$ cat config.mk
export PLATFORM = asap7
export DESIGN_NAME = neuron_classifier
export DESIGN_NICKNAME = d
export VERILOG_FILES = /design/src/rtl/neuron_pkg.sv /design/src/rtl/neuron_mac.sv /design/src/rtl/neuron_classifier.sv
export SDC_FILE = /design/constraint.sdc
export NUM_CORES = 1
export LEC_CHECK = 0
export BUFFER_PORTS_ARGS = -buffer_cell BUFx2_ASAP7_75t_R
export CAP_MARGIN = 10
export CORE_MARGIN = 1
export CORE_UTILIZATION = 50
export CORNER = TC
export CTS_CLUSTER_DIAMETER = 15
export DETAILED_ROUTE_END_ITERATION = 10
export PLACE_DENSITY = 0.8
export SETUP_SLACK_MARGIN = 20.0
export SYNTH_ARGS = -nofsm -noshare
export SYNTH_HDL_FRONTEND = slang
export SYNTH_HIERARCHICAL = 1
export SYNTH_MINIMUM_KEEP_SIZE = 0
export SYNTH_SLANG_ARGS = --single-unit
$ cat constraint.sdc
# times in ps, capacitances in fF
create_clock -name clk -period 710 [get_ports clk]
set_input_delay 71 -clock clk [delete_from_list [all_inputs] [get_ports clk]]
set_output_delay 71 -clock clk [all_outputs]
set_load 2 [all_outputs]
$ cat src/rtl/neuron_pkg.sv
// Shared constants, label encodings and FSM state type for the neuron classifier.
`timescale 1ns/1ps

package neuron_pkg;

    localparam int XW   = 7;
    localparam int WW   = 14;
    localparam int CNTW = 32;
    localparam int PW   = XW + WW;
    localparam int SW   = 22;

    localparam logic [1:0] T_POS = 2'b01;
    localparam logic [1:0] T_NEG = 2'b11;
    localparam logic [1:0] T_RST = 2'b00;

    localparam logic signed [SW-1:0] SCORE_ZERO = '0;

    typedef enum logic [1:0] {
        ST_IDLE,
        ST_RUN,
        ST_DONE
    } state_t;

    // Zero scores are labelled +1, so only a strictly negative score maps to -1.
    function automatic logic [1:0] label_of(input logic neg);
        return neg ? T_NEG : T_POS;
    endfunction

endpackage

$ cat src/rtl/neuron_mac.sv
// First pipeline stage: registers both signed products and the bias.
// It only moves when the output stage can take its contents.
`timescale 1ns/1ps

module neuron_mac
    import neuron_pkg::*;
(
    input  logic                 clk,
    input  logic                 rst,
    input  logic                 advance,
    input  logic                 in_valid,
    input  logic signed [XW-1:0] x1,
    input  logic signed [XW-1:0] x2,
    input  logic signed [WW-1:0] w1,
    input  logic signed [WW-1:0] w2,
    input  logic signed [WW-1:0] b,
    output logic                 out_valid,
    output logic signed [PW-1:0] p1,
    output logic signed [PW-1:0] p2,
    output logic signed [WW-1:0] b_out
);

    // Product registers; the data is held when a bubble passes through.
    always_ff @(posedge clk or negedge rst) begin
        if (!rst) begin
            out_valid <= 1'b0;
            p1        <= '0;
            p2        <= '0;
            b_out     <= '0;
        end else if (advance) begin
            out_valid <= in_valid;
            if (in_valid) begin
                p1    <= PW'(x1) * PW'(w1);
                p2    <= PW'(x2) * PW'(w2);
                b_out <= b;
            end
        end
    end

endmodule

$ cat src/rtl/neuron_classifier.sv
// Inference datapath: snapshots w1/w2/b on start, then streams n samples
// through a two-stage MAC pipeline. Each sample produces one +1/-1 label.
// Optional build macro NEURON_SCORE_EN adds the yScore output. This output
// carries the registered signed score.
`timescale 1ns/1ps

module neuron_classifier
    import neuron_pkg::*;
(
    input  logic                   clk,
    input  logic                   rst,
    input  logic                   start,
    input  logic [CNTW-1:0]        nInput,
    input  logic signed [WW-1:0]   w1,
    input  logic signed [WW-1:0]   w2,
    input  logic signed [WW-1:0]   b,
    input  logic signed [XW-1:0]   x1Input,
    input  logic signed [XW-1:0]   x2Input,
    input  logic                   inValid,
    output logic                   inReady,
    output logic                   yValid,
    input  logic                   yReady,
    output logic [1:0]             yClass,
    output logic                   busy,
    output logic                   done,
    output logic [CNTW-1:0]        count
`ifdef NEURON_SCORE_EN
   ,output logic signed [SW-1:0]   yScore
`endif
);

    state_t state, state_next;

    logic [CNTW-1:0]       n_reg;
    logic [CNTW-1:0]       accepted;
    logic signed [WW-1:0]  w1_reg, w2_reg, b_reg;

    logic                  advance, accept, deliver, last_deliver, start_take;

    logic                  s1_valid;
    logic signed [PW-1:0]  p1, p2;
    logic signed [WW-1:0]  b_s1;
    logic signed [SW-1:0]  score_sum;
    logic                  score_neg;

    assign advance      = !yValid || yReady;
    assign deliver      = yValid && yReady;
    assign last_deliver = deliver && ((count + CNTW'(1)) == n_reg);
    assign accept       = inValid && inReady;

    // State register.
    always_ff @(posedge clk or negedge rst) begin
        if (!rst) begin
            state <= ST_IDLE;
        end else begin
            state <= state_next;
        end
    end

    // Next-state logic and outputs decoded from the state.
    always_comb begin
        state_next = state;
        start_take = 1'b0;
        busy       = 1'b0;
        done       = 1'b0;
        inReady    = 1'b0;
        case (state)
            ST_IDLE, ST_DONE: begin
                done = (state == ST_DONE);
                if (start) begin
                    start_take = 1'b1;
                    state_next = (nInput == '0) ? ST_DONE : ST_RUN;
                end
            end
            ST_RUN: begin
                busy    = 1'b1;
                inReady = advance && (accepted < n_reg);
                if (last_deliver) begin
                    state_next = ST_DONE;
                end
            end
            default: state_next = ST_IDLE;
        endcase
    end

    // Run snapshot and progress counters; weight ports are ignored outside an accepted start.
    always_ff @(posedge clk or negedge rst) begin
        if (!rst) begin
            n_reg    <= '0;
            w1_reg   <= '0;
            w2_reg   <= '0;
            b_reg    <= '0;
            count    <= '0;
            accepted <= '0;
        end else if (start_take) begin
            n_reg    <= nInput;
            w1_reg   <= w1;
            w2_reg   <= w2;
            b_reg    <= b;
            count    <= '0;
            accepted <= '0;
        end else begin
            if (accept) begin
                accepted <= accepted + CNTW'(1);
            end
            if (deliver) begin
                count <= count + CNTW'(1);
            end
        end
    end

    neuron_mac u_mac (
        .clk       (clk),
        .rst       (rst),
        .advance   (advance),
        .in_valid  (accept),
        .x1        (x1Input),
        .x2        (x2Input),
        .w1        (w1_reg),
        .w2        (w2_reg),
        .b         (b_reg),
        .out_valid (s1_valid),
        .p1        (p1),
        .p2        (p2),
        .b_out     (b_s1)
    );

    // 22 bits hold the worst case |p1|+|p2|+|b| without overflow.
    assign score_sum = SW'(p1) + SW'(p2) + SW'(b_s1);
    assign score_neg = score_sum < SCORE_ZERO;

    // Output stage: the label is held while the consumer stalls.
    always_ff @(posedge clk or negedge rst) begin
        if (!rst) begin
            yValid <= 1'b0;
            yClass <= T_RST;
        end else if (advance) begin
            yValid <= s1_valid;
            if (s1_valid) begin
                yClass <= label_of(score_neg);
            end
        end
    end

`ifdef NEURON_SCORE_EN
    // Full score, registered alongside the label.
    always_ff @(posedge clk or negedge rst) begin
        if (!rst) begin
            yScore <= '0;
        end else if (advance && s1_valid) begin
            yScore <= score_sum;
        end
    end
`endif

endmodule

$ cat asap7_excerpts/config.mk
# Some lines of asap7/config.mk
# The design's config.mk overrides what is set with ?=.
export DONT_USE_CELLS          = *x1p*_ASAP7* *xp*_ASAP7*
export DONT_USE_CELLS          += SDF* ICG*
export MIN_ROUTING_LAYER       ?= M2
export MIN_CLK_ROUTING_LAYER   ?= M4
export MAX_ROUTING_LAYER       ?= M7
$ cat asap7_excerpts/tech.lef
# Some lines of asap7/lef/asap7_tech_1x_201209.lef
LAYER M2
  TYPE ROUTING ;
  DIRECTION HORIZONTAL ;
  WIDTH 0.018 ;
  PITCH 0.045 0.036 ;
END M2
LAYER M3
  TYPE ROUTING ;
  DIRECTION VERTICAL ;
  PITCH 0.036 ;
  WIDTH 0.018 ;
END M3
LAYER M4
  TYPE ROUTING ;
  DIRECTION HORIZONTAL ;
  PITCH 0.048 ;
  WIDTH 0.024 ;
END M4
LAYER M5
  TYPE ROUTING ;
  DIRECTION VERTICAL ;
  PITCH 0.048 ;
  WIDTH 0.024 ;
END M5
LAYER M6
  TYPE ROUTING ;
  DIRECTION HORIZONTAL ;
  PITCH 0.064 ;
  WIDTH 0.032 ;
END M6
LAYER M7
  TYPE ROUTING ;
  DIRECTION VERTICAL ;
  PITCH 0.064 ;
  WIDTH 0.032 ;
  TYPE ROUTING ;
  DIRECTION VERTICAL ;
END M7
# Some lines of asap7/lef/asap7sc7p5t_28_R_1x_220121a.lef
SITE asap7sc7p5t
  CLASS CORE ;
  SIZE 0.054 BY 0.270 ;
END asap7sc7p5t
$ cat asap7_excerpts/setRC.tcl
# Some lines of asap7/setRC.tcl
# Resistance in kohm and capacitance in fF, per um of wire. Final timing uses extracted values instead.
set_layer_rc -layer M2 -resistance 4.62311E-02 -capacitance 1.84542E-01
set_layer_rc -layer M3 -resistance 3.63251E-02 -capacitance 1.53955E-01
set_layer_rc -layer M4 -resistance 2.03083E-02 -capacitance 1.89434E-01
set_layer_rc -layer M5 -resistance 1.93005E-02 -capacitance 1.71593E-01
set_layer_rc -layer M6 -resistance 1.18619E-02 -capacitance 1.76146E-01
set_layer_rc -layer M7 -resistance 1.25311E-02 -capacitance 1.47030E-01
set_wire_rc -signal -resistance 3.23151E-02 -capacitance 1.73323E-01
set_wire_rc -clock -resistance 5.13971E-02 -capacitance 1.44549E-01
$ cat asap7_excerpts/cells.lib
/* Excerpt of the cell library that the flow read, with its values unchanged. It holds, for a
   selection of cell families, the type with the most total area after synthesis of the first run.
   It also covers part of the worst setup path after synthesis of the first run. Some of that path's
   arcs have their delay table, in full. Of an arc's conditions, only those that set its delay on
   the path are kept. Further tables are examples, with their first few index points only. All files
   have the units and conditions of the first. Everything else is left out. */
/* asap7/lib/NLDM/asap7sc7p5t_INVBUF_RVT_TT_nldm_220122.lib.gz */
library (asap7sc7p5t_INVBUF_RVT_TT_nldm_211120) {
  delay_model : table_lookup;
  capacitive_load_unit (1,ff);
  leakage_power_unit : "1pW";
  time_unit : "1ps";
  voltage_unit : "1V";
  nom_temperature : 25;
  nom_voltage : 0.7;
  operating_conditions (PVT_0P7V_25C) {
    process : 1;
    temperature : 25;
    voltage : 0.7;
  }
  lu_table_template (delay_template_7x7_x1) {
    variable_1 : input_net_transition;
    variable_2 : total_output_net_capacitance;
  }
  cell (INVx1_ASAP7_75t_R) {
    area : 0.04374;
    leakage_power () {
      value : 51.1588;
    }
    pin (Y) {
      direction : output;
      function : "!A";
      timing () {
        related_pin : "A";
        timing_sense : negative_unate;
        timing_type : combinational;
        cell_rise (delay_template_7x7_x1) {
          index_1 ("5, 10, 20, 40, 80, 160, 320");
          index_2 ("0.72, 1.44, 2.88, 5.76, 11.52, 23.04, 46.08");
          values ( \
            "6.90715, 9.84125, 15.5755, 26.9756, 49.6911, 95.0852, 185.841", \
            "8.69936, 11.6159, 17.3129, 28.738, 51.4415, 96.774, 187.526", \
            "11.5932, 15.2686, 21.1646, 32.4575, 55.0418, 100.506, 191.151", \
            "15.6899, 20.6986, 28.2361, 39.9619, 62.513, 107.798, 198.791", \
            "21.0838, 28.1233, 38.7407, 54.3196, 77.9532, 123.03, 213.516", \
            "28.5652, 38.3047, 53.061, 74.7708, 106.1, 154.007, 243.749", \
            "38.8422, 52.0426, 72.259, 102.852, 146.785, 210.057, 305.864" \
          );
        }
      }
    }
    pin (A) {
      direction : input;
      capacitance : 0.619928;
    }
  }
}
/* asap7/lib/NLDM/asap7sc7p5t_SEQ_RVT_TT_nldm_220123.lib */
library (asap7sc7p5t_SEQ_RVT_TT_nldm_220123) {
  power_lut_template (passive_power_template_7x1) {
    variable_1 : input_transition_time;
  }
  cell (DFFASRHQNx1_ASAP7_75t_R) {
    area : 0.37908;
    leakage_power () {
      value : 288.555;
    }
    pin (QN) {
      direction : output;
      function : "IQN";
    }
    pin (CLK) {
      direction : input;
      capacitance : 0.462899;
      internal_power () {
        when : "(!D * !RESETN * !SETN * !QN)";
        rise_power (passive_power_template_7x1) {
          index_1 ("5, 10");
          values ( \
            "0.267014, 0.264108" \
          );
        }
      }
    }
    pin (D) {
      direction : input;
      capacitance : 0.561679;
    }
    pin (RESETN) {
      direction : input;
      capacitance : 0.73979;
    }
    pin (SETN) {
      direction : input;
      capacitance : 1.07945;
    }
    ff (IQN,IQNN) {
      clear : "!SETN";
      clocked_on : "CLK";
      next_state : "!D";
      preset : "!RESETN";
    }
  }
}
/* asap7/lib/NLDM/asap7sc7p5t_SIMPLE_RVT_TT_nldm_211120.lib.gz */
library (asap7sc7p5t_SIMPLE_RVT_TT_nldm_211120) {
  lu_table_template (delay_template_7x7_x1) {
    variable_1 : input_net_transition;
    variable_2 : total_output_net_capacitance;
  }
  cell (FAx1_ASAP7_75t_R) {
    area : 0.20412;
    leakage_power () {
      value : 212.189;
    }
    pin (CON) {
      direction : output;
      function : "(!A * !B) + (!A * !CI) + (!B * !CI)";
      timing () {
        related_pin : "B";
        timing_sense : negative_unate;
        timing_type : combinational;
        when : "(!A * CI)";
        cell_rise (delay_template_7x7_x1) {
          index_1 ("5, 10, 20, 40, 80, 160, 320");
          index_2 ("0.72, 1.44, 2.88, 5.76, 11.52, 23.04, 46.08");
          values ( \
            "20.7294, 26.5292, 37.8687, 60.2859, 104.902, 193.974, 371.953", \
            "22.0323, 27.8644, 39.2851, 61.7625, 106.419, 195.523, 373.518", \
            "25.1712, 31.0582, 42.4856, 65.0766, 109.92, 198.8, 376.758", \
            "31.3969, 37.3889, 48.8179, 71.462, 115.987, 204.983, 383.017", \
            "40.8673, 48.7859, 62.1696, 84.9943, 129.449, 218.753, 396.811", \
            "53.9354, 64.2032, 82.0379, 110.416, 156.685, 245.6, 424.186", \
            "71.8345, 85.1595, 108.977, 146.849, 206.758, 299.772, 477.498" \
          );
        }
      }
    }
    pin (SN) {
      direction : output;
      function : "(A * B * !CI) + (A * !B * CI) + (!A * B * CI) + (!A * !B * !CI)";
    }
    pin (A) {
      direction : input;
      capacitance : 1.82696;
    }
    pin (B) {
      direction : input;
      capacitance : 1.99671;
    }
    pin (CI) {
      direction : input;
      capacitance : 1.49446;
    }
  }
  cell (OR5x1_ASAP7_75t_R) {
    area : 0.11664;
    pin (Y) {
      direction : output;
      function : "(A) + (B) + (C) + (D) + (E)";
      timing () {
        related_pin : "E";
        timing_sense : positive_unate;
        timing_type : combinational;
        cell_fall (delay_template_7x7_x1) {
          index_1 ("5, 10, 20, 40, 80, 160, 320");
          index_2 ("0.72, 1.44, 2.88, 5.76, 11.52, 23.04, 46.08");
          values ( \
            "45.4282, 49.9858, 57.2298, 69.0952, 89.6148, 127.793, 202.651", \
            "46.5301, 51.051, 58.3369, 70.1981, 90.7104, 128.885, 203.747", \
            "48.4148, 52.9409, 60.2208, 72.0801, 92.6114, 130.787, 205.631", \
            "51.6454, 56.1852, 63.4548, 75.3126, 95.836, 134.026, 208.878", \
            "56.4926, 61.1164, 68.4875, 80.4544, 101.062, 139.182, 214.048", \
            "62.7173, 67.5539, 75.1443, 87.3886, 108.389, 146.953, 221.826", \
            "71.0968, 76.2651, 84.3625, 97.1768, 118.579, 157.382, 232.573" \
          );
        }
      }
    }
    pin (A) {
      direction : input;
      capacitance : 0.516661;
    }
    pin (B) {
      direction : input;
      capacitance : 0.469667;
    }
    pin (C) {
      direction : input;
      capacitance : 0.468006;
    }
    pin (D) {
      direction : input;
      capacitance : 0.468636;
    }
    pin (E) {
      direction : input;
      capacitance : 0.505944;
    }
  }
  cell (XNOR2x2_ASAP7_75t_R) {
    area : 0.16038;
    leakage_power () {
      value : 236.537;
    }
    pin (Y) {
      direction : output;
      function : "(A * B) + (!A * !B)";
    }
    pin (A) {
      direction : input;
      capacitance : 0.972655;
    }
    pin (B) {
      direction : input;
      capacitance : 0.940348;
    }
  }
}
Use of the excerpt's cells after synthesis of the first run.
Instances and area: DFFASRHQNx1 (count 200, total area 75.816 µm²); FAx1 (count 161, total area 32.863 µm²); INVx1 (count 413, total area 18.065 µm²); XNOR2x2 (count 109, total area 17.481 µm²); OR5x1 (count 25, total area 2.916 µm²); types not in the excerpt (43) (count 1319, total area 132.182 µm²); total (count 2227, total area 279.324 µm²).

Slew, load and delay along the worst setup path after synthesis of the first run. No wires, ideal clock.

Kind: input to register. Arrival at the input port: 71.0 ps.

Arc by arc: BUFx2 (pins A -> Y, edge in and out rise -> rise, slew at the input 0.0 ps, load capacitance 4.73 fF, arc delay 22.6 ps); BUFx2 (pins A -> Y, edge in and out rise -> rise, slew at the input 24.5 ps, load capacitance 5.05 fF, arc delay 31.3 ps); AND2x2 (pins B -> Y, edge in and out rise -> rise, slew at the input 26.1 ps, load capacitance 2.00 fF, arc delay 27.0 ps); FAx1 (pins B -> SN, edge in and out rise -> fall, slew at the input 15.0 ps, load capacitance 0.62 fF, arc delay 37.7 ps); INVx1 (pins A -> Y, edge in and out fall -> rise, slew at the input 24.5 ps, load capacitance 2.00 fF, arc delay 18.9 ps); FAx1 (pins B -> SN, edge in and out rise -> fall, slew at the input 23.3 ps, load capacitance 2.00 fF, arc delay 66.5 ps); FAx1 (pins B -> CON, edge in and out fall -> rise, slew at the input 48.3 ps, load capacitance 1.82 fF, arc delay 42.9 ps); FAx1 (pins CON -> SN, edge in and out rise -> fall, slew at the input 56.6 ps, load capacitance 1.49 fF, arc delay 26.6 ps); FAx1 (pins CI -> SN, edge in and out fall -> fall, slew at the input 43.5 ps, load capacitance 2.84 fF, arc delay 88.8 ps); INVx1 (pins A -> Y, edge in and out fall -> rise, slew at the input 67.5 ps, load capacitance 1.49 fF, arc delay 26.2 ps); FAx1 (pins CI -> CON, edge in and out rise -> fall, slew at the input 30.2 ps, load capacitance 2.05 fF, arc delay 30.1 ps); MAJx2 (pins B -> Y, edge in and out fall -> fall, slew at the input 40.7 ps, load capacitance 1.86 fF, arc delay 40.4 ps); OA221x2 (pins B2 -> Y, edge in and out fall -> fall, slew at the input 16.6 ps, load capacitance 1.44 fF, arc delay 35.2 ps); OR5x1 (pins D -> Y, edge in and out fall -> fall, slew at the input 15.1 ps, load capacitance 0.54 fF, arc delay 45.7 ps); AND4x2 (pins B -> Y, edge in and out fall -> fall, slew at the input 16.1 ps, load capacitance 1.93 fF, arc delay 22.2 ps); MAJx2 (pins C -> Y, edge in and out fall -> fall, slew at the input 10.8 ps, load capacitance 0.96 fF, arc delay 27.8 ps); MAJx2 (pins C -> Y, edge in and out fall -> fall, slew at the input 11.8 ps, load capacitance 1.96 fF, arc delay 30.5 ps); OR5x1 (pins E -> Y, edge in and out fall -> fall, slew at the input 15.0 ps, load capacitance 0.39 fF, arc delay 45.4 ps); OA211x2 (pins B -> Y, edge in and out fall -> fall, slew at the input 13.7 ps, load capacitance 0.56 fF, arc delay 35.6 ps).

Arrival: 772.4 ps. Data required time: 701.5 ps. Slack: -70.9 ps.

==> results.sh, run 1 <==
export IMPL_yosys_area_share_simple_pct=23.5
export IMPL_clkLatencyLatePin_ps=87
export IMPL_cp_max_fo=6
export IMPL_route_m4_wl_um=732
export IMPL_post_route_drc_count=0
export IMPL_critical_path_slowest_cell="DFFASRHQNx1"
export IMPL_dr_pass1_iters=7
export IMPL_nNetsFinal=2841
export IMPL_path_cells="INVx2 > BUFx6f > AND2x4 > XOR2x2 > XNOR2x2 > XOR2x2 > XOR2x2 > FAx1 > INVx1 > FAx1 > INVx1 > FAx1 > INVx1 > FAx1 > MAJx2 > OA221x2 > OR5x1 > AND4x2 > MAJx2 > MAJx2 > OR5x1 > OA211x2"
export IMPL_critPathMaxStageDelay_ps=59
export IMPL_htreeDepth=4
export IMPL_clockBufferDepth=2
export IMPL_worst_pin_slew_ps=258
export IMPL_place_hpwl_um=4760
export IMPL_status="complete, no violations"
export IMPL_synthTopCellsByArea="DFFASRHQNx1, FAx1, INVx1, XNOR2x2, AND2x2"
export IMPL_grt_pass1_vias=19595
export IMPL_grt_usage_pct=11.5
export IMPL_finalSetupTns_ps=0
export IMPL_synth_compound_area_share_pct=16.7
export IMPL_synth_top_cell_by_area="DFFASRHQNx1"
export IMPL_hp_class="in2async"
export IMPL_avgSynthCellArea_um2=0.125
export IMPL_vias_per_cell=7.47
export IMPL_root_buffer="BUFx8"
export IMPL_syn_instance_count=2227
export IMPL_placed_cells=2696
export IMPL_ant_nets=0
export IMPL_antenna_cells=0
export IMPL_maxSlewViolCount=0
export IMPL_start_util_pct=50.4
export IMPL_setup_viol=0
export IMPL_grt_max_degree=116
export IMPL_ys_async_sr_fraction_pct=100
export IMPL_clk_pin_slew_ps=19
export IMPL_grt_pass1_wl_um=9800
export IMPL_vias=20718
export IMPL_worstPathArrival_ps=782
export IMPL_port_buffers=130
export IMPL_avgRoutedWirePerCell_um=2.22
export IMPL_synth_comb_area_leader="simple AND/OR/NAND/NOR gates"
export IMPL_synth_top_area_share_pct=27.1
export IMPL_yosys_cell_types_count=48
export IMPL_crit_path_start_kind="flop"
export IMPL_cp_end_kind="flop"
export IMPL_ys_warn_count=33
export IMPL_core_um2=554
export IMPL_drive_gt1_share_pct=33.5
export IMPL_rows=87
export IMPL_maxCapViolations=0
export IMPL_final_hold_violation_count=0
export IMPL_fin_crit_ps=708
export IMPL_fill_cells=2626
export IMPL_grt_ovfl_total=0
export IMPL_wl_m2_um=2040
export IMPL_fp_dieArea_um2=657
export IMPL_relSlewSlack_pct=19.4
export IMPL_ys_seq_area_share_pct=27.1
export IMPL_critical_path_required_ps=785
export IMPL_numCtsBuffers=17
export IMPL_synth_top_flop_cell="DFFASRHQNx1"
export IMPL_fmax_mhz=1410
export IMPL_io_pins=131
export IMPL_place_gp_congestion=0.594
export IMPL_clock_sinks=200
export IMPL_wl_um=6160
export IMPL_cts_tree="done"
export IMPL_die_height_um=25.6
export IMPL_m3_length_um=3220
export IMPL_crit_path_frequent_cell="FAx1"
export IMPL_crit_type="reg2reg"
export IMPL_syn_cell_area_um2=279
export IMPL_final_cells=2774
export IMPL_synth_ff_latch_count=200
export IMPL_die_w_um=25.6
export IMPL_synth_xor_area_share_pct=9.48
export IMPL_finClkSkew_ps=12.4
export IMPL_rsz0062_at_grt="true"
export IMPL_drtIter0Drc=556
export IMPL_synth_fa_ha_area_share_pct=13.3
export IMPL_fin_crit_sh_pct=99.7
export IMPL_syn_to_final_growth_pct=13.0
## final timing paths
kind / start / cells after the start / slack [ps] / to
max: w2_reg[1] / 22 / 2 / u_mac/p2[19]
min in group clk: nInput[22] / 2 / 5 / n_reg[22]
max in group asynchronous: rst / 2 / 532 / u_mac/p2[4]
max reg2reg: w2_reg[1] / 22 / 2 / u_mac/p2[19]
min: rst / 1 / 3 / accepted[30]
min reg2reg: u_mac/out_valid / 1 / 57 / u_mac/out_valid
## per-stage QoR
| step | util (%) | cell area, um^2 | worst slack (ps) | hold slack (ps) |
|---|---|---|---|---|
| floorplan | - | 289 | -29.5 | 49.8 |
| global placement | 54.4 | 302 | -11.5 | 56.7 |
| detailed placement | 54.4 | 302 | -23.2 | 57.5 |
| CTS | 56.4 | 313 | 0.727 | 4.29 |
| global route | 57.0 | 316 | -23.2 | 1.12 |
| finish | 57.0 | 316 | 2.33 | 2.98 |
## cell usage in the layout (no fill, tap or decap), drive strengths merged, types with 9 or more instances in the layout
cell type / count
XNOR2: 110
DFFASRHQN: 200
AO32: 22
OA31: 10
AO221: 9
NAND2: 98
AOI21: 23
AND2: 196
OA22: 9
OR3: 61
OAI21: 29
AND4: 15
MAJ: 32
OA211: 34
NOR2: 95
AND3: 137
XOR2: 55
TIEHI: 200
BUF: 284
AO21: 162
CKINVDC: 10
OR5: 25
OA21: 58
FA: 161
OR2: 37
INV: 418
AOI211: 13
OR4: 40
## logic make-up after synthesis
kind of cell / Yosys count
adders and majority gates: 193
and+or+nand+nor: 721
DFF: 200
other: 2
buffers and inverters: 537
xor gates and xnor gates: 165
AOI/OAI and AO/OA: 409
## routing by layer
metal / GRT usage, % / part of all wire (%)
M7: 0 / 0
M5: 2.44 / 2.6
M2: 25.6 / 33
M4: 2.89 / 12
M6: 0 / 0
M3: 24.8 / 52
## cells in the mapped netlist, drive strengths merged, types with 6 or more instances
master and count:
XOR2 55, NOR2 95, NOR3 7, AND5 7, AO21 162, OR4 40
DFFASRHQN 200, NAND2 98, INV 413, AOI211 13, AO32 22, OA21 58
AND4 15, XNOR2 110, FA 161, AND3 137, OA22 9, MAJ 32
AO22 8, OR5 25, OAI21 29, AO31 6, AOI22 8, OA211 34
AOI21 23, BUF 124, OAI22 8, OA31 10, OR2 37, OR3 61
AND2 196, AO221 9
## layout make-up
class                   instances  area [um^2]  share of cell area (%)
tie cells                     200         8.75                    2.77
repair buffers                267         22.3                    7.07
inverters                     413         18.3                    5.79
clock buffers                  17         5.31                    1.68
well taps                     174         5.07                    1.61
flip-flops and latches        200         75.8                    24.0
clock inverters                15         3.92                    1.24
multi-input cells            1488          176                    55.8
## critical path, delay by kind of cell, from the launching register on
| family | cells | cell delay [ps] |
|---|---|---|
| AOI/OAI and AO/OA | 2 | 74 |
| xor gates and xnor gates | 4 | 135 |
| DFF | 1 | 59 |
| and+or+nand+nor | 4 | 129 |
| adders and majority gates | 7 | 206 |
| buffers and inverters | 5 | 92 |
## repair_timing
action | CTS | global route
endpoints found under the hold margin | 0 | 0
pin swaps | 14 | 33
setup buffers | 18 | 28
resized for setup | 6 | 14
setup endpoints to repair | 6 | 8
hold buffers | 0 | 0
Power of run 1 is left out: the tool's default activity adds up to more than one toggle a clock period on the data nets, which glitch-free logic cannot reach.
==> run 2: changes to the inputs <==
--- a/config.mk
+++ b/config.mk
@@ -13,7 +13,7 @@
 export CTS_CLUSTER_DIAMETER = 15
 export DETAILED_ROUTE_END_ITERATION = 10
 export PLACE_DENSITY = 0.8
-export SETUP_SLACK_MARGIN = 20.0
+export SETUP_SLACK_MARGIN = 2.0
 export SYNTH_ARGS = -nofsm -noshare
 export SYNTH_HDL_FRONTEND = slang
 export SYNTH_HIERARCHICAL = 1
==> results.sh, run 2 (synthesis gave the netlist of run 1 again) <==
export IMPL_die_height_um=25.6
export IMPL_htreeDepth=4
export IMPL_cp_max_fo=5
export IMPL_crit_path_frequent_cell="FAx1"
export IMPL_maxCapViolations=0
export IMPL_cts_tree="done"
export IMPL_place_gp_congestion=0.588
export IMPL_final_hold_violation_count=0
export IMPL_grt_ovfl_total=0
export IMPL_holdPathStages=2
export IMPL_io_pins=131
export IMPL_finClkSkew_ps=10.7
export IMPL_antenna_cells=0
export IMPL_holdWs_ps=7.97
export IMPL_fin_crit_sh_pct=103
export IMPL_violations="setup timing"
export IMPL_layout_setup_ws_ps=-18.0
export IMPL_rsz0062_at_grt="true"
export IMPL_crit_type="reg2reg"
export IMPL_grt_pass1_vias=19138
export IMPL_vias_per_cell=7.49
export IMPL_clockBufferDepth=2
export IMPL_start_util_pct=50.4
export IMPL_drtIter0Drc=666
export IMPL_hp_class="in2reg"
export IMPL_rows=87
export IMPL_crit_path_start_kind="flop"
export IMPL_grtUsagem4_pct=2.78
export IMPL_layout_commonest_cell="INVx1"
export IMPL_rrSetupSlack_ps=-18
export IMPL_critical_path_slowest_cell="FAx1"
export IMPL_syn_to_final_growth_pct=12.3
export IMPL_nNetsFinal=2828
export IMPL_m2_usage_pct=26.2
export IMPL_ant_nets=0
export IMPL_holdPathEnd="n_reg[20]"
export IMPL_busiest_layer="M2"
export IMPL_root_buffer="BUFx8"
export IMPL_fmax_mhz=1370
export IMPL_worst_pin_slew_ps=221
export IMPL_maxSlewViolCount=0
export IMPL_timing_rr_start="w2_reg[3]"
export IMPL_core_um2=554
export IMPL_status="complete, but fails checks"
export IMPL_clock_sinks=200
export IMPL_critPathMaxStageDelay_ps=69
export IMPL_drive_gt1_share_pct=33.0
export IMPL_dr_pass1_iters=6
export IMPL_critical_path_required_ps=782
export IMPL_post_route_drc_count=0
export IMPL_grtUsagem3_pct=25.0
export IMPL_final_cell_mix="INVx1, DFFASRHQNx1, TIEHIx1"
export IMPL_fin_crit_ps=728
export IMPL_numCtsBuffers=17
export IMPL_vias=20684
export IMPL_grt_max_degree=122
export IMPL_port_buffers=130
export IMPL_r2r_end="u_mac/p2[19]"
export IMPL_clkLatencyLatePin_ps=87
export IMPL_grt_pass1_wl_um=9780
export IMPL_grt_usage_pct=11.5
export IMPL_reg2reg_depth=18
export IMPL_die_w_um=25.6
export IMPL_fp_dieArea_um2=657
export IMPL_place_hpwl_um=4770
export IMPL_clk_pin_slew_ps=18
export IMPL_setup_viol=2
export IMPL_worstPathArrival_ps=800
export IMPL_path_cells="INVx1 > AND2x2 > FAx1 > INVx1 > FAx1 > BUFx3 > FAx1 > FAx1 > INVx1 > FAx1 > MAJx2 > OA221x2 > OR5x1 > AND4x2 > MAJx2 > MAJx2 > OR5x1 > OA211x2"
export IMPL_cp_end_kind="flop"
export IMPL_wl_um=6190
export IMPL_relSlewSlack_pct=30.8
export IMPL_avgRoutedWirePerCell_um=2.24
export IMPL_holdCritStartpoint="nInput[20]"
## run 2: per-stage QoR
stage               setup slack [ps]  setup TNS (ps)  area, um^2  cells  utilization, %
detailed placement             -26.9            -111         301   2696            54.4
floorplan                      -29.5           -40.1         289   2425               -
global placement               -10.9           -25.6         301   2696            54.4
CTS                            -9.75           -16.1         312   2739            56.2
finish                         -18.0           -32.5         314   2761            56.6
global route                   -50.8            -102         314   2761            56.6
## run 2: worst max-delay path by stage
stage              endpoint  cells past startpoint  slack [ps]        from
6_report       u_mac/p2[19]                     18         -18   w2_reg[3]
5_1_grt        u_mac/p2[19]                     19         -51   w2_reg[2]
4_1_cts        u_mac/p2[19]                     19         -10   w2_reg[2]
3_5_place_dp   u_mac/p2[19]                     18         -27  x2Input[2]
3_3_place_gp   u_mac/p1[19]                     19         -11  x1Input[6]
2_1_floorplan  u_mac/p2[19]                     18         -29  x2Input[4]
## run 2: what timing repair did
| item | CTS | global route |
|---|---|---|
| endpoints found under the hold margin | 4 | 0 |
| pin swaps | 14 | 14 |
| resized for setup | 3 | 8 |
| hold buffers | 1 | 0 |
| setup buffers | 10 | 22 |
| setup endpoints to repair | 4 | 7 |
## run 2: layer usage
layer | vias to the layer above | share of wire, % | wire length (um)
M2 | 11618 | 33 | 2050
M5 | 2 | 2.0 | 123
M7 | - | 0 | 0
M6 | 0 | 0 | 0
M1 | 7367 | - | -
M4 | 125 | 12 | 753
M3 | 1572 | 53 | 3260
## run 2: area by class of cell
class | count | area (um^2)
Fill cell | 2614 | 241
Clock buffer | 17 | 5.31
Tie cell | 200 | 8.75
Inverter | 413 | 18.2
Tap cell | 174 | 5.07
Timing Repair Buffer | 254 | 20.9
Sequential cell | 200 | 75.8
Clock inverter | 15 | 3.86
Multi-Input combinational cell | 1488 | 176
## run 2: worst max-delay path: cells and delay by family (launching register included)
| kind | cells | cell delay, ps |
|---|---|---|
| AOI/OAI and AO/OA | 2 | 74 |
| buffers and inverters | 4 | 99 |
| DFF | 1 | 55 |
| and+or+nand+nor | 4 | 141 |
| adders and majority gates | 8 | 341 |
Power of run 2 is left out for the same reason.
==> run 3: changes to the inputs <==
--- a/config.mk
+++ b/config.mk
@@ -14,6 +14,7 @@
 export DETAILED_ROUTE_END_ITERATION = 10
 export PLACE_DENSITY = 0.8
 export SETUP_SLACK_MARGIN = 2.0
+export SKIP_CTS_REPAIR_TIMING = 1
 export SYNTH_ARGS = -nofsm -noshare
 export SYNTH_HDL_FRONTEND = slang
 export SYNTH_HIERARCHICAL = 1
==> results.sh, run 3 (synthesis gave the netlist of run 1 again) <==
export IMPL_critical_path_slowest_cell="DFFASRHQNx1"
export IMPL_crit_start="w2_reg[2]"
export IMPL_drive_gt1_share_pct=33.0
export IMPL_ant_nets=0
export IMPL_final_area_um2=313
export IMPL_path_cells="INVx2 > BUFx6f > AND2x2 > XOR2x2 > XNOR2x2 > XOR2x2 > XOR2x2 > FAx1 > INVx1 > FAx1 > INVx1 > FAx1 > INVx1 > FAx1 > MAJx2 > OA221x2 > OR5x1 > AND4x2 > MAJx2 > MAJx2 > OR5x1 > OA211x2"
export IMPL_maxCapViolations=0
export IMPL_grt_ovfl_total=0
export IMPL_setup_viol=2
export IMPL_critPathMaxStageDelay_ps=59
export IMPL_rrSetupSlack_ps=-19
export IMPL_worst_pin_slew_ps=234
export IMPL_rsz0062_at_grt="true"
export IMPL_final_hold_violation_count=0
export IMPL_port_buffers=130
export IMPL_cts_tree="done"
export IMPL_htreeDepth=4
export IMPL_crit_type="reg2reg"
export IMPL_start_util_pct=50.4
export IMPL_grt_usage_pct=11.4
export IMPL_cpLargestDelayFamily="adder cells"
export IMPL_io_pins=131
export IMPL_violations="setup timing"
export IMPL_root_buffer="BUFx8"
export IMPL_maxSlewViolCount=0
export IMPL_status="complete, but fails checks"
export IMPL_core_um2=554
export IMPL_final_cell_mix="INVx1, DFFASRHQNx1, TIEHIx1"
export IMPL_antenna_cells=0
export IMPL_timing_rr_start="w2_reg[2]"
export IMPL_grt_pass1_vias=19066
export IMPL_layout_setup_ws_ps=-18.5
export IMPL_holdCritStartpoint="nInput[20]"
export IMPL_fin_crit_sh_pct=103
export IMPL_dr_pass1_iters=4
export IMPL_wl_um=6180
export IMPL_vias=20699
export IMPL_syn_to_final_growth_pct=12.2
export IMPL_cp_end_kind="flop"
export IMPL_critical_path_required_ps=782
export IMPL_numCtsBuffers=17
export IMPL_worst_path_buf_inv=5
export IMPL_cp_max_fo=7
export IMPL_crit_path_start_kind="flop"
export IMPL_placed_area_um2=301
export IMPL_hp_class="in2reg"
export IMPL_avgRoutedWirePerCell_um=2.24
export IMPL_fmax_mhz=1370
export IMPL_fp_dieArea_um2=657
export IMPL_crit_path_frequent_cell="FAx1"
export IMPL_relSlewSlack_pct=27.0
export IMPL_grt_max_degree=122
export IMPL_nNetsFinal=2825
export IMPL_fin_crit_ps=729
export IMPL_clkLatencyLatePin_ps=87
export IMPL_worstPathArrival_ps=801
export IMPL_vias_per_cell=7.51
export IMPL_place_hpwl_um=4770
export IMPL_grt_pass1_wl_um=9720
export IMPL_die_height_um=25.6
export IMPL_drtIter0Drc=607
export IMPL_post_route_drc_count=0
export IMPL_clk_pin_slew_ps=18
export IMPL_clockBufferDepth=2
export IMPL_finClkSkew_ps=11.1
export IMPL_rows=87
export IMPL_die_w_um=25.6
export IMPL_clock_sinks=200
export IMPL_layout_commonest_cell="INVx1"
export IMPL_place_gp_congestion=0.588
[run 3: cell types whose count changed in the layout (fill, tap and decap cells not counted)]
| cell | delta |
|---|---|
| INVx1 | -1 |
| BUFx6f | -1 |
| BUFx3 | -2 |
| INVx2 | +1 |
[run 3: path summary, 6_finish.rpt]
path | endpoint | cells after the start
worst max register to register | u_mac/p2[19] | 22
worst max-delay path | u_mac/p2[19] | 22
worst min register to register | u_mac/out_valid | 1
worst min-delay path | n_reg[20] | 2
max in group asynchronous | u_mac/p2[14] | 3
min in group asynchronous | n_reg[29] | 2
[run 3: area by class of cell]
type	instances	area, um^2
flip-flops and latches	200	75.8
well taps	174	5.07
clock inverters	15	3.86
clock buffers	17	5.31
repair buffers	251	20.6
multi-input cells	1488	176
inverters	413	18.2
fillers	2625	241
tie cells	200	8.75
[run 3: per-stage QoR]
step	setup WS (ps)	utilization, %	TNS, ps	hold slack [ps]	instances
4_1_cts	-30.1	56.0	-56.8	-1.61	2728
6_report	-18.5	56.6	-33.7	7.44	2758
5_1_grt	-43.0	56.6	-86.8	2.98	2758
3_5_place_dp	-26.9	54.4	-111	57.7	2696
3_3_place_gp	-10.9	54.4	-25.6	56.9	2696
2_1_floorplan	-29.5	-	-40.1	49.8	2425
[run 3: routing by layer]
metal | global-route usage (%) | wire length, um
M7 | 0 | 0
M4 | 2.73 | 761
M6 | 0 | 0
M2 | 26.0 | 2040
M3 | 24.8 | 3260
M5 | 1.99 | 119
Power of run 3 is left out for the same reason.
